File: config.mk
export PLATFORM = asap7
export DESIGN_NAME = my_uart_core
export DESIGN_NICKNAME = d
export VERILOG_FILES = /design/src/rtl/my_uart_pkg.sv /design/src/rtl/my_uart_tick_gen.sv /design/src/rtl/my_uart_core.sv
export SDC_FILE = /design/constraint.sdc
export NUM_CORES = 1
export LEC_CHECK = 0
export BUFFER_PORTS_ARGS = -buffer_cell BUFx2_ASAP7_75t_R
export CAP_MARGIN = 5
export CORE_UTILIZATION = 47
export CORNER = BC
export CTS_BUF_LIST = BUFx8_ASAP7_75t_R
export DETAILED_ROUTE_END_ITERATION = 8
export GPL_TIMING_DRIVEN = 0
export PLACE_DENSITY = 0.65
export RECOVER_POWER = 25
export SYNTH_ARGS = -nofsm -noshare
export SYNTH_HDL_FRONTEND = slang
export SYNTH_HIERARCHICAL = 1
export SYNTH_MINIMUM_KEEP_SIZE = 0
export SYNTH_SLANG_ARGS = --single-unit
File: constraint.sdc
# times in ps, capacitances in fF
create_clock -name sysclk -period 180 [get_ports sysclk]
set_input_delay 36 -clock sysclk [delete_from_list [all_inputs] [get_ports sysclk]]
set_output_delay 36 -clock sysclk [all_outputs]
set_load 1 [all_outputs]
File: src/rtl/my_uart_pkg.sv
// Shared types and width constants for the my_uart_core UART echo block.
package my_uart_pkg;

  localparam int unsigned N_DEF       = 8;
  localparam int unsigned PSCALER_DEF = 2;
  localparam int unsigned DIV_DEF     = 10;

  localparam int unsigned BIT_CNT_W  = $clog2(N_DEF + 1);
  localparam int unsigned TICK_CNT_W = $clog2(DIV_DEF);

  typedef enum logic [2:0] {
    RX_IDLE,
    RX_START,
    RX_DATA,
    RX_STOP,
    RX_WAIT_IDLE
  } rx_state_t;

  typedef enum logic [1:0] {
    TX_IDLE,
    TX_START,
    TX_DATA,
    TX_STOP
  } tx_state_t;

endpackage

File: src/rtl/my_uart_tick_gen.sv
// Free-running prescaler: one-cycle oversample tick every PSCALER sysclk cycles.
module uart_tick_gen
  import my_uart_pkg::*;
#(
  parameter int unsigned PSCALER = PSCALER_DEF
) (
  input  logic clk_i,
  input  logic rst_ni,
  output logic tick_o
);

  localparam int unsigned CW = (PSCALER > 1) ? $clog2(PSCALER) : 1;
  localparam logic [CW-1:0] LAST = CW'(PSCALER - 1);

  logic [CW-1:0] cnt_q, cnt_d;
  logic          tick_q, tick_d;

  always_comb begin
    tick_d = (cnt_q == LAST);
    cnt_d  = tick_d ? '0 : cnt_q + 1'b1;
  end

  always_ff @(posedge clk_i or negedge rst_ni) begin
    if (!rst_ni) begin
      cnt_q  <= '0;
      tick_q <= 1'b0;
    end else begin
      cnt_q  <= cnt_d;
      tick_q <= tick_d;
    end
  end

  assign tick_o = tick_q;

endmodule

File: src/rtl/my_uart_core.sv
// 8N1-style UART echo: receive frames on rx_i, retransmit each valid byte on tx_o.
module my_uart_core
  import my_uart_pkg::*;
#(
  parameter int unsigned N       = N_DEF,
  parameter int unsigned PSCALER = PSCALER_DEF,
  parameter int unsigned DIV     = DIV_DEF
) (
  input  logic sysclk,
  input  logic reset_n,
  input  logic rx_i,
  output logic tx_o
);

  localparam int unsigned BCW = ($clog2(N + 1) > BIT_CNT_W) ? $clog2(N + 1) : BIT_CNT_W;
  localparam int unsigned TCW = ($clog2(DIV) > TICK_CNT_W) ? $clog2(DIV) : TICK_CNT_W;
  localparam logic [TCW-1:0] HALF_LAST = TCW'(DIV / 2 - 1);
  localparam logic [TCW-1:0] BIT_LAST  = TCW'(DIV - 1);
  localparam logic [BCW-1:0] DATA_LAST = BCW'(N - 1);

  logic tick;

  uart_tick_gen #(.PSCALER(PSCALER)) u_tick (
    .clk_i (sysclk),
    .rst_ni(reset_n),
    .tick_o(tick)
  );

  logic [1:0] rx_sync_q;
  logic       rx_s;
  assign rx_s = rx_sync_q[1];

  rx_state_t      rx_state_q, rx_state_d;
  logic [TCW-1:0] rx_tcnt_q, rx_tcnt_d;
  logic [BCW-1:0] rx_bcnt_q, rx_bcnt_d;
  logic [N-1:0]   rx_shift_q, rx_shift_d;
  logic           rx_done;

  logic           buf_full_q, buf_full_d;
  logic [N-1:0]   buf_q, buf_d;

  tx_state_t      tx_state_q, tx_state_d;
  logic [TCW-1:0] tx_tcnt_q, tx_tcnt_d;
  logic [BCW-1:0] tx_bcnt_q, tx_bcnt_d;
  logic [N-1:0]   tx_shift_q, tx_shift_d;
  logic           tx_q, tx_d;
  logic           tx_take;

  always_comb begin
    rx_state_d = rx_state_q;
    rx_tcnt_d  = rx_tcnt_q;
    rx_bcnt_d  = rx_bcnt_q;
    rx_shift_d = rx_shift_q;
    rx_done    = 1'b0;
    unique case (rx_state_q)
      RX_IDLE: if (tick && !rx_s) begin
        rx_state_d = RX_START;
        rx_tcnt_d  = '0;
      end
      RX_START: if (tick) begin
        if (rx_tcnt_q == HALF_LAST) begin
          rx_tcnt_d  = '0;
          rx_bcnt_d  = '0;
          rx_state_d = rx_s ? RX_IDLE : RX_DATA;
        end else rx_tcnt_d = rx_tcnt_q + 1'b1;
      end
      RX_DATA: if (tick) begin
        if (rx_tcnt_q == BIT_LAST) begin
          rx_tcnt_d  = '0;
          rx_shift_d = {rx_s, rx_shift_q[N-1:1]};
          rx_bcnt_d  = rx_bcnt_q + 1'b1;
          if (rx_bcnt_q == DATA_LAST) rx_state_d = RX_STOP;
        end else rx_tcnt_d = rx_tcnt_q + 1'b1;
      end
      RX_STOP: if (tick) begin
        if (rx_tcnt_q == BIT_LAST) begin
          rx_tcnt_d  = '0;
          rx_done    = rx_s;
          rx_state_d = rx_s ? RX_IDLE : RX_WAIT_IDLE;
        end else rx_tcnt_d = rx_tcnt_q + 1'b1;
      end
      RX_WAIT_IDLE: if (rx_s) rx_state_d = RX_IDLE;
      default: rx_state_d = RX_IDLE;
    endcase
  end

  // STOP reloads straight from the buffer so queued bytes go out back-to-back.
  always_comb begin
    tx_state_d = tx_state_q;
    tx_tcnt_d  = tx_tcnt_q;
    tx_bcnt_d  = tx_bcnt_q;
    tx_shift_d = tx_shift_q;
    tx_d       = tx_q;
    tx_take    = 1'b0;
    unique case (tx_state_q)
      TX_IDLE: if (tick && buf_full_q) begin
        tx_take    = 1'b1;
        tx_shift_d = buf_q;
        tx_d       = 1'b0;
        tx_tcnt_d  = '0;
        tx_state_d = TX_START;
      end
      TX_START: if (tick) begin
        if (tx_tcnt_q == BIT_LAST) begin
          tx_tcnt_d  = '0;
          tx_bcnt_d  = '0;
          tx_d       = tx_shift_q[0];
          tx_state_d = TX_DATA;
        end else tx_tcnt_d = tx_tcnt_q + 1'b1;
      end
      TX_DATA: if (tick) begin
        if (tx_tcnt_q == BIT_LAST) begin
          tx_tcnt_d = '0;
          if (tx_bcnt_q == DATA_LAST) begin
            tx_d       = 1'b1;
            tx_state_d = TX_STOP;
          end else begin
            tx_d       = tx_shift_q[1];
            tx_shift_d = {1'b0, tx_shift_q[N-1:1]};
            tx_bcnt_d  = tx_bcnt_q + 1'b1;
          end
        end else tx_tcnt_d = tx_tcnt_q + 1'b1;
      end
      TX_STOP: if (tick) begin
        if (tx_tcnt_q == BIT_LAST) begin
          tx_tcnt_d = '0;
          if (buf_full_q) begin
            tx_take    = 1'b1;
            tx_shift_d = buf_q;
            tx_d       = 1'b0;
            tx_state_d = TX_START;
          end else tx_state_d = TX_IDLE;
        end else tx_tcnt_d = tx_tcnt_q + 1'b1;
      end
      default: tx_state_d = TX_IDLE;
    endcase
  end

  always_comb begin
    buf_full_d = buf_full_q;
    buf_d      = buf_q;
    if (rx_done && (!buf_full_q || tx_take)) begin
      buf_full_d = 1'b1;
      buf_d      = rx_shift_q;
    end else if (tx_take) begin
      buf_full_d = 1'b0;
    end
  end

  always_ff @(posedge sysclk or negedge reset_n) begin
    if (!reset_n) begin
      rx_sync_q  <= '1;
      rx_state_q <= RX_IDLE;
      rx_tcnt_q  <= '0;
      rx_bcnt_q  <= '0;
      rx_shift_q <= '0;
      buf_full_q <= 1'b0;
      buf_q      <= '0;
      tx_state_q <= TX_IDLE;
      tx_tcnt_q  <= '0;
      tx_bcnt_q  <= '0;
      tx_shift_q <= '0;
      tx_q       <= 1'b1;
    end else begin
      rx_sync_q  <= {rx_sync_q[0], rx_i};
      rx_state_q <= rx_state_d;
      rx_tcnt_q  <= rx_tcnt_d;
      rx_bcnt_q  <= rx_bcnt_d;
      rx_shift_q <= rx_shift_d;
      buf_full_q <= buf_full_d;
      buf_q      <= buf_d;
      tx_state_q <= tx_state_d;
      tx_tcnt_q  <= tx_tcnt_d;
      tx_bcnt_q  <= tx_bcnt_d;
      tx_shift_q <= tx_shift_d;
      tx_q       <= tx_d;
    end
  end

  assign tx_o = tx_q;

endmodule

==> results of run 1 <==
==> worst max-delay path, stage by stage (launching register included) <==
cell	delay, ps
DFFASRHQNx1	46
BUFx3	18
NAND2x2	7
OR3x1	25
OR4x2	32
BUFx6f	16
NAND2x1	8
OA21x2	16
==> registers in the layout, summed over array words and instances, names as in the netlist <==
signal         flops
rx_shift_q         8
u_tick/tick_o      1
buf_q              8
rx_sync_q          2
tx_o               1
u_tick/cnt_q       1
tx_bcnt_q          4
tx_shift_q         8
rx_state_q         3
buf_full_q         1
rx_tcnt_q          4
tx_state_q         2
tx_tcnt_q          4
rx_bcnt_q          4
==> kinds of logic after synthesis <==
logic type	share of synthesized area
AO/OA/AOI/OAI	0.215
XOR/XNOR	0.0196
buffers and inverters	0.0625
flip-flops	0.473
other	0.00214
AND/OR/NAND/NOR	0.227
==> final cells by class <==
type                            count  area [um^2]  share of cell area
Sequential cell                    51         19.3               0.380
Buffer                             14         1.72              0.0339
Multi-Input combinational cell    181         19.2               0.378
Inverter                           23         1.18              0.0232
Clock buffer                        5        0.875              0.0172
Timing Repair Buffer               43         4.07              0.0801
Clock inverter                      3        0.233             0.00459
Tie cell                           51         2.23              0.0439
Tap cell                           68         1.98              0.0390
==> metal layers <==
metal | global-route usage | wire length, um
M3 | 0.150 | 374
M4 | 0.0157 | 35
M6 | 0 | 0
M7 | 0 | 0
M2 | 0.164 | 271
M5 | 0.0150 | 13
==> cells in the mapped netlist, drive strengths merged (2+ instances only) <==
cell type,instances
DFFASRHQN,51
OA21,9
AO21,22
OR2,3
XOR2,2
BUF,15
NOR2,10
OR5,3
AND3,23
AOI21,16
AO22,4
AND4,3
TIEHI,2
INV,23
AOI22,2
AO221,3
NAND2,16
AO32,2
OR4,7
OAI21,15
XNOR2,3
OR3,17
AND2,14
==> power by group through the flow <==
stage               sequential [mW]  combinational, mW  clock, mW
finish                        0.503              0.630      0.285
global route                  0.509              0.656      0.300
CTS                           0.503              0.600      0.289
detailed placement            0.538              0.458          0
global placement              0.537              0.455          0
floorplan                     0.525              0.413          0
==> how the worst max path moves through the flow <==
stage / from / endpoint / slack [ps] / cells after the start
final: rx_tcnt_q[2] / rx_shift_q[7] / -4 / 7
after global routing: rx_tcnt_q[2] / rx_shift_q[7] / -7 / 7
after CTS: tx_bcnt_q[0] / tx_o / -11 / 5
after detailed placement: tx_bcnt_q[0] / tx_shift_q[4] / -17 / 5
after global placement: tx_bcnt_q[0] / tx_shift_q[4] / -17 / 5
after floorplan: tx_bcnt_q[0] / tx_o / -5 / 5
==> what timing repair did <==
item	in CTS	in global routing
gates resized for setup	7	11
pin swaps	15	14
setup buffers	32	6
endpoints found under the hold margin	1	0
gates cloned	1	0
endpoints found under the setup margin	38	36
hold buffers	1	0
==> through the flow <==
stage | cells | hold WS (ps)
2_1_floorplan | 321 | 10.2
3_3_place_gp | 392 | 31.8
3_5_place_dp | 392 | 32.4
4_1_cts | 434 | 7.23
5_1_grt | 439 | 6.45
6_report | 439 | 7.69
==> results.toml, run 1 <==
[run_status]
status = "finished with violations"
violations = "setup timing"

[setup_path]
critPathLaunchType = "register"
critical_path_class = "register to register"
ff2ff_path_depth = 7
cp_data_required_time_ps = 205
path_max_fanout = 6
reg2reg_to = "rx_shift_q[7]"
arrival_ps = 208
critPathCaptureType = "register"
r2r-start = "rx_tcnt_q[2]"
r2r_slack_ps = -4

[global_route]
grt_max_degree = 52
grt_usage = 0.0709
globalRoute.totalOverflow = 0
grt_pass1_wl_um = 1190
first_global_vias = 2605

[die]
start_util = 0.479
dieArea_um2 = 128
ios = 4
core_um2 = 85.3
die_w_um = 11.3
die_height_um = 11.3
num_rows = 34

[clocking]
clock_path_buffers = 2
insertion_delay_ps = 38
cts_tree = "built"
clock_sinks = 51
cts_buffers = 5
cts_root_buf = "BUFx8"
htreeDepth = 2
clk_pin_slew_ps = 15

[layout]
n_fill_cell = 462
final_cell_mix = "51 x DFFASRHQNx1, 51 x TIEHIx1, 34 x BUFx3"
areaGrowthSynthToFinish_pct = 24.4
final_util = 0.596
n_antenna_cell = 0
drive_gt1_frac = 0.318
final_cell_area_um2 = 50.8
layout.nets = 373

[synthesis]
synth_cell_types = 39
syn_inst = 272
yosys-top-cells-area = "DFFASRHQNx1 47%, AND3x1 4.9%, AO21x1 4.7%"
yosys.area.top_type_share = 0.473
synthArstFlopShare = 1.00
syn_area_um2 = 40.9
synth_seq_cells = 51
synth-main-ff-cell = "DFFASRHQNx1"
synth_area_leader_cell = "DFFASRHQNx1"
synth_seq_area_share = 0.473
yosysWarnings = 33
syn_area_per_cell_um2 = 0.150

[drt]
avgRoutedWirePerCell_um = 1.58
drc_errors = 0
drtPass1Iterations = 4
drt_iter0_markers = 65
finalWirelength_um = 694
via_count = 2777
viasPerCell = 6.33
antenna_left = 0

[place]
pre_cts_slack_ps = -17.2
hpwl_um = 452
dpl_cell_area_um2 = 45.4
routabilityCongestion = 0.531
place.port_buffers = 3

[power_and_ir_drop]
power_mw = 1.42
power.density_nw_per_um2 = 27900
internal_power_mw = 0.885
p_leak_nw = 29.2
switching_share = 0.376
pwr-share-comb = 0.444
seqPwrFrac = 0.355
p_clk_frac = 0.201
vdd_drop_max_uv = 7260
switchingPower_mw = 0.534

[worst_hold_path]
min_from = "rx_i"
whs_path_depth = 2
hold_path_end = "rx_sync_q[0]"
min_path_type = "input pin to register"

[sta]
setup_violations = 15
skew_ps = 2.32
fin_setup_tns_ps = -25.2
post-route-period-util = 1.02
rsz0062_at_grt = "yes"
fin_ws_ps = -3.77
hold_viol = 0
maxSlewHeadroom = 0.446
final_max_slew_viol_count = 0
max_freq_mhz = 5440
period_needed_ps = 184
tightest_slew_ps = 177

[flow_run]
cap_violations = 0
Note: power is estimated with default switching activity, not from simulation.
==> inputs of run 2 (changes only) <==
--- a/config.mk
+++ b/config.mk
@@ -7,12 +7,12 @@
 export LEC_CHECK = 0
 export BUFFER_PORTS_ARGS = -buffer_cell BUFx2_ASAP7_75t_R
 export CAP_MARGIN = 5
-export CORE_UTILIZATION = 47
+export CORE_UTILIZATION = 50
 export CORNER = BC
 export CTS_BUF_LIST = BUFx8_ASAP7_75t_R
 export DETAILED_ROUTE_END_ITERATION = 8
 export GPL_TIMING_DRIVEN = 0
-export PLACE_DENSITY = 0.65
+export PLACE_DENSITY = 0.77
 export RECOVER_POWER = 25
 export SYNTH_ARGS = -nofsm -noshare
 export SYNTH_HDL_FRONTEND = slang
==> constraint.sdc (replaced) <==
# times in ps, capacitances in fF
create_clock -name sysclk -period 165 [get_ports sysclk]
set_input_delay 33 -clock sysclk [delete_from_list [all_inputs] [get_ports sysclk]]
set_output_delay 33 -clock sysclk [all_outputs]
set_load 1 [all_outputs]
==> results.toml, run 2 (synthesis results as in run 1) <==
[run_status]
status = "finished with violations"
violations = "setup timing"

[setup_path]
reg2reg_to = "buf_q[1]"
r2r_slack_ps = -20
critPathLaunchType = "register"
r2r-start = "rx_tcnt_q[1]"
cp_data_required_time_ps = 189
critical_path_class = "register to register"
arrival_ps = 209
ff2ff_path_depth = 7
path_max_fanout = 10
critPathCaptureType = "register"

[layout]
finalNonFillerCells = 454
n_fill_cell = 374
n_antenna_cell = 0
areaGrowthSynthToFinish_pct = 29.7
reg_top3 = "buf_q: 8 flops, rx_shift_q: 8 flops, tx_shift_q: 8 flops"
seqCellArea_um2 = 19.3
final_cell_mix = "51 x DFFASRHQNx1, 51 x TIEHIx1, 45 x BUFx3"
final_util = 0.663
drive_gt1_frac = 0.356
layout.nets = 390
multiInputGateArea_um2 = 19.6

[drt]
viasPerCell = 6.52
avgRoutedWirePerCell_um = 1.64
finalWirelength_um = 744
drc_errors = 0
via_count = 2959
antenna_left = 0
drtPass1Iterations = 4
drt_iter0_markers = 116

[place]
place.port_buffers = 3
pre_cts_slack_ps = -31.1
routabilityCongestion = 0.537
hpwl_um = 449
dp.cells = 390

[die]
ios = 4
num_rows = 33
start_util = 0.512
die_w_um = 11.0
core_um2 = 79.9
dieArea_um2 = 122
die_height_um = 11.0

[clocking]
clock_sinks = 51
clock_path_buffers = 2
cts_buffers = 5
clk_pin_slew_ps = 15
insertion_delay_ps = 38
cts_root_buf = "BUFx8"
cts_tree = "built"
htreeDepth = 2

[power_and_ir_drop]
internal_power_mw = 1.00
p_leak_nw = 32.4
switchingPower_mw = 0.607
vdd_drop_max_uv = 8250
switching_share = 0.378
seqPwrFrac = 0.344
pwr-share-comb = 0.457
p_clk_frac = 0.200
power.density_nw_per_um2 = 30300

[worst_hold_path]
min_path_type = "input pin to register"
whs_path_depth = 2
hold_path_end = "rx_sync_q[0]"
min_from = "rx_i"

[global_route]
globalRoute.totalOverflow = 0
first_global_vias = 2713
grt_max_degree = 52
grt_usage = 0.0730
grt_pass1_wl_um = 1210

[sta]
maxSlewHeadroom = 0.476
fin_ws_ps = -19.9
tightest_slew_ps = 168
rsz0062_at_grt = "yes"
hold_slack_ps = 5.23
skew_ps = 2.78
setup_violations = 38
hold_viol = 0
max_freq_mhz = 5410
final_max_slew_viol_count = 0
post-route-period-util = 1.12
period_needed_ps = 185

[flow_run]
cap_violations = 0
run 2: layout make-up:
class	instances	area share
tie	51	0.0421
sequential	51	0.365
buffer	13	0.0328
inverter	23	0.0223
clock buffer	5	0.0165
clock inverter	3	0.00908
tap	66	0.0363
timing repair buffer	59	0.106
multi-input combinational	183	0.370
run 2: power by group through the flow:
stage	logic, mW	clock network, mW	registers [mW]
detailed placement	0.502	0	0.587
floorplan	0.453	0	0.573
global route	0.762	0.338	0.559
global placement	0.496	0	0.584
CTS	0.670	0.325	0.550
finish	0.734	0.321	0.552
run 2: timing repair:
item / CTS / global route
cloned: 2 / 2
endpoints found under the hold margin: 1 / 0
setup buffers: 38 / 16
pin swaps: 20 / 20
endpoints found under the setup margin: 42 / 43
hold buffers: 1 / 0
gates resized for setup: 12 / 12
run 2: worst max-delay path by stage:
| stage | slack, ps | from | cells after the start | end |
|---|---|---|---|---|
| detailed placement | -31 | tx_bcnt_q[0] | 5 | tx_shift_q[5] |
| CTS | -21 | tx_bcnt_q[2] | 5 | tx_o |
| finish | -20 | rx_tcnt_q[1] | 7 | buf_q[1] |
| global placement | -31 | tx_bcnt_q[0] | 5 | tx_shift_q[6] |
| floorplan | -20 | tx_bcnt_q[0] | 5 | tx_o |
| global route | -25 | rx_tcnt_q[1] | 7 | buf_q[1] |
run 2: through the flow:
step                total power, mW  cell area [um^2]  TNS (ps)
floorplan                      1.03              43.4      -429
global placement               1.08              45.6      -838
detailed placement             1.09              45.6      -853
CTS                            1.55              51.0      -495
global route                   1.66              53.0      -655
finish                         1.61              53.0      -510
run 2: critical path, cell delays in order, from the launching register on:
cell	delay (ps)
DFFASRHQNx1	44
BUFx6f	16
BUFx6f	13
AND4x1	25
AND4x1	26
BUFx6f	17
NAND2x2	16
AOI21x1	11
run 2: metal layers:
metal | up-vias | GRT usage | wire length, um
M1 | 1133 | - | -
M2 | 1666 | 0.161 | 261
M3 | 152 | 0.164 | 420
M4 | 8 | 0.0138 | 53
M5 | 0 | 0.0130 | 8
M6 | 0 | 0 | 0
M7 | - | 0 | 0
==> inputs of run 3 (changes only) <==
--- a/config.mk
+++ b/config.mk
@@ -5,6 +5,7 @@
 export SDC_FILE = /design/constraint.sdc
 export NUM_CORES = 1
 export LEC_CHECK = 0
+export ABC_AREA = 1
 export BUFFER_PORTS_ARGS = -buffer_cell BUFx2_ASAP7_75t_R
 export CAP_MARGIN = 5
 export CORE_UTILIZATION = 50
==> results.toml, run 3 <==
[clocking]
clk_pin_slew_ps = 15
cts_tree = "built"
insertion_delay_ps = 38
cts_root_buf = "BUFx8"
clock_sinks = 51
htreeDepth = 2
clock_path_buffers = 2
cts_buffers = 5

[setup_path]
slowest_stage = "DFFASRHQNx1"
cpPeakStageDelay_ps = 43
critPathCaptureType = "register"
path_max_fanout = 8
critical_path.cell_chain = "BUFx6f > INVx4 > NAND2x2 > BUFx12f > INVx8 > NAND2x2 > BUFx6f > AND2x4 > OAI21x1"
critPathLaunchType = "register"
cp_data_required_time_ps = 189
r2r_slack_ps = -11
arrival_ps = 200
critical_path_class = "register to register"

[drt]
antenna_left = 0
drtPass1Iterations = 2
drc_errors = 0
finalWirelength_um = 738
viasPerCell = 5.83
avgRoutedWirePerCell_um = 1.43
drt_iter0_markers = 47
via_count = 3013

[place]
routabilityCongestion = 0.499
dp.cells = 452
hpwl_um = 489
place.port_buffers = 3
pre_cts_slack_ps = -43.3

[layout]
areaGrowthSynthToFinish_pct = 28.3
drive_gt1_frac = 0.338
n_antenna_cell = 0
layout.nets = 449
reg_top3 = "buf_q: 8 flops, rx_shift_q: 8 flops, tx_shift_q: 8 flops"
finalNonFillerCells = 517
final_util = 0.654
final_cell_mix = "51 x DFFASRHQNx1, 51 x TIEHIx1, 44 x BUFx3"
n_fill_cell = 422

[die]
die_w_um = 11.6
dieArea_um2 = 134
die_height_um = 11.6
ios = 4
start_util = 0.510
core_um2 = 89.8
num_rows = 35

[global_route]
first_global_vias = 2953
grt_usage = 0.0707
grt_pass1_wl_um = 1300
grt_max_degree = 52
globalRoute.totalOverflow = 0

[synthesis]
post-synth-top-count-cell = "DFFASRHQNx1"
synth_seq_cells = 51
synthArstFlopShare = 1.00
syn_inst = 330
yosys.area.top_type_share = 0.422
ys_top_cells_by_count = "51 x DFFASRHQNx1, 43 x NAND2x1, 43 x OAI21x1"
yosysWarnings = 33
synth_cell_types = 30
synth_area_leader_cell = "DFFASRHQNx1"
synth_seq_area_share = 0.422
syn_area_um2 = 45.8
syn_area_per_cell_um2 = 0.139
synth-main-ff-cell = "DFFASRHQNx1"
yosys-top-cells-area = "DFFASRHQNx1 42%, OAI21x1 11%, NAND2x1 8.2%"

[sta]
max_freq_mhz = 5690
period_needed_ps = 176
skew_ps = 2.76
tightest_slew_ps = 171
maxSlewHeadroom = 0.467
post-route-period-util = 1.06
final_max_slew_viol_count = 0
setup_violations = 37
rsz0062_at_grt = "yes"
hold_viol = 0
fin_ws_ps = -10.7

[run_status]
status = "finished with violations"
violations = "setup timing"

[flow_run]
cap_violations = 0

[power_and_ir_drop]
p_leak_nw = 35.0
power.density_nw_per_um2 = 32400
vdd_drop_max_uv = 11000

[worst_hold_path]
min_path_type = "input pin to register"
## run 3: cell count changes in the layout (fill, tap and decap cells not counted), moves of 8 or more
cell | before | now
OR3x1 | 17 | 0
NAND3x1 | 1 | 13
NAND2x2 | 8 | 19
AND3x1 | 22 | 8
NOR2x2 | 2 | 10
OAI21x1 | 15 | 43
NAND2x1 | 9 | 30
NOR2x1 | 8 | 32
INVx1 | 16 | 33
## run 3: final timing paths
check	startpoint	end	cells past startpoint
worst max register to register	tx_state_q[1]	tx_shift_q[6]	9
worst min-delay path	rx_i	rx_sync_q[0]	2
max in group asynchronous	reset_n	rx_sync_q[0]	1
worst min register to register	rx_sync_q[0]	rx_sync_q[1]	1
min in group asynchronous	reset_n	tx_tcnt_q[1]	1
worst max-delay path	tx_state_q[1]	tx_shift_q[6]	9
## run 3: power by group
group | internal (mW) | switching (mW) | leakage [nW]
Clock | 0.147 | 0.162 | 0.924
Sequential | 0.408 | 0.0633 | 5.30
Combinational | 0.507 | 0.618 | 28.8
## run 3: metrics by stage
| step | instance area, um^2 | total power, mW | hold slack (ps) | TNS, ps |
|---|---|---|---|---|
| after floorplan | 48.9 | 1.21 | 7.21 | -565 |
| after global placement | 51.1 | 1.27 | 31.3 | -1013 |
| after detailed placement | 51.1 | 1.28 | 32.0 | -1075 |
| after CTS | 57.2 | 1.84 | 4.37 | -169 |
| after global routing | 58.8 | 1.97 | 3.87 | -390 |
| final | 58.8 | 1.91 | 4.84 | -185 |
## run 3: logic make-up after synthesis
group           Yosys count  synth area share
simple gates            131             0.286
xor+xnor                  3            0.0105
buf+inv                  57            0.0745
other cells               2           0.00191
flops                    51             0.422
compound gates           86             0.205
## run 3: timing repair
action,4_1_cts,5_1_grt
pin swaps,22,26
hold buffers,1,0
gates cloned,1,1
setup buffers,43,14
endpoints found under the setup margin,47,43
resized for setup,15,9
hold endpoints to repair,1,0
## run 3: area by class of cell
class                      instances  area, um^2  share of cell area
tap                               70        2.04              0.0347
tie                               51        2.23              0.0380
sequential                        51        19.3               0.329
buffer                             7       0.991              0.0169
multi-input combinational        220        24.3               0.414
inverter                          48        2.52              0.0429
timing repair buffer              62        6.18               0.105
clock inverter                     3       0.233             0.00397
clock buffer                       5       0.875              0.0149
## run 3: metal layers
layer  up-vias  global-route usage  wire length [um]
M1        1226                   -                 -
M2        1706               0.149               278
M3          75               0.165               427
M4           6              0.0134                24
M5           0              0.0120                 7
M6           0                   0                 0
M7           -                   0                 0
## run 3: worst max-delay path, delay by kind of cell (launching register included)
family                 cells  cell delay, ps
buffers and inverters      5              63
AOI/OAI and AO/OA          1              11
and+or+nand+nor            3              39
DFF                        1              43
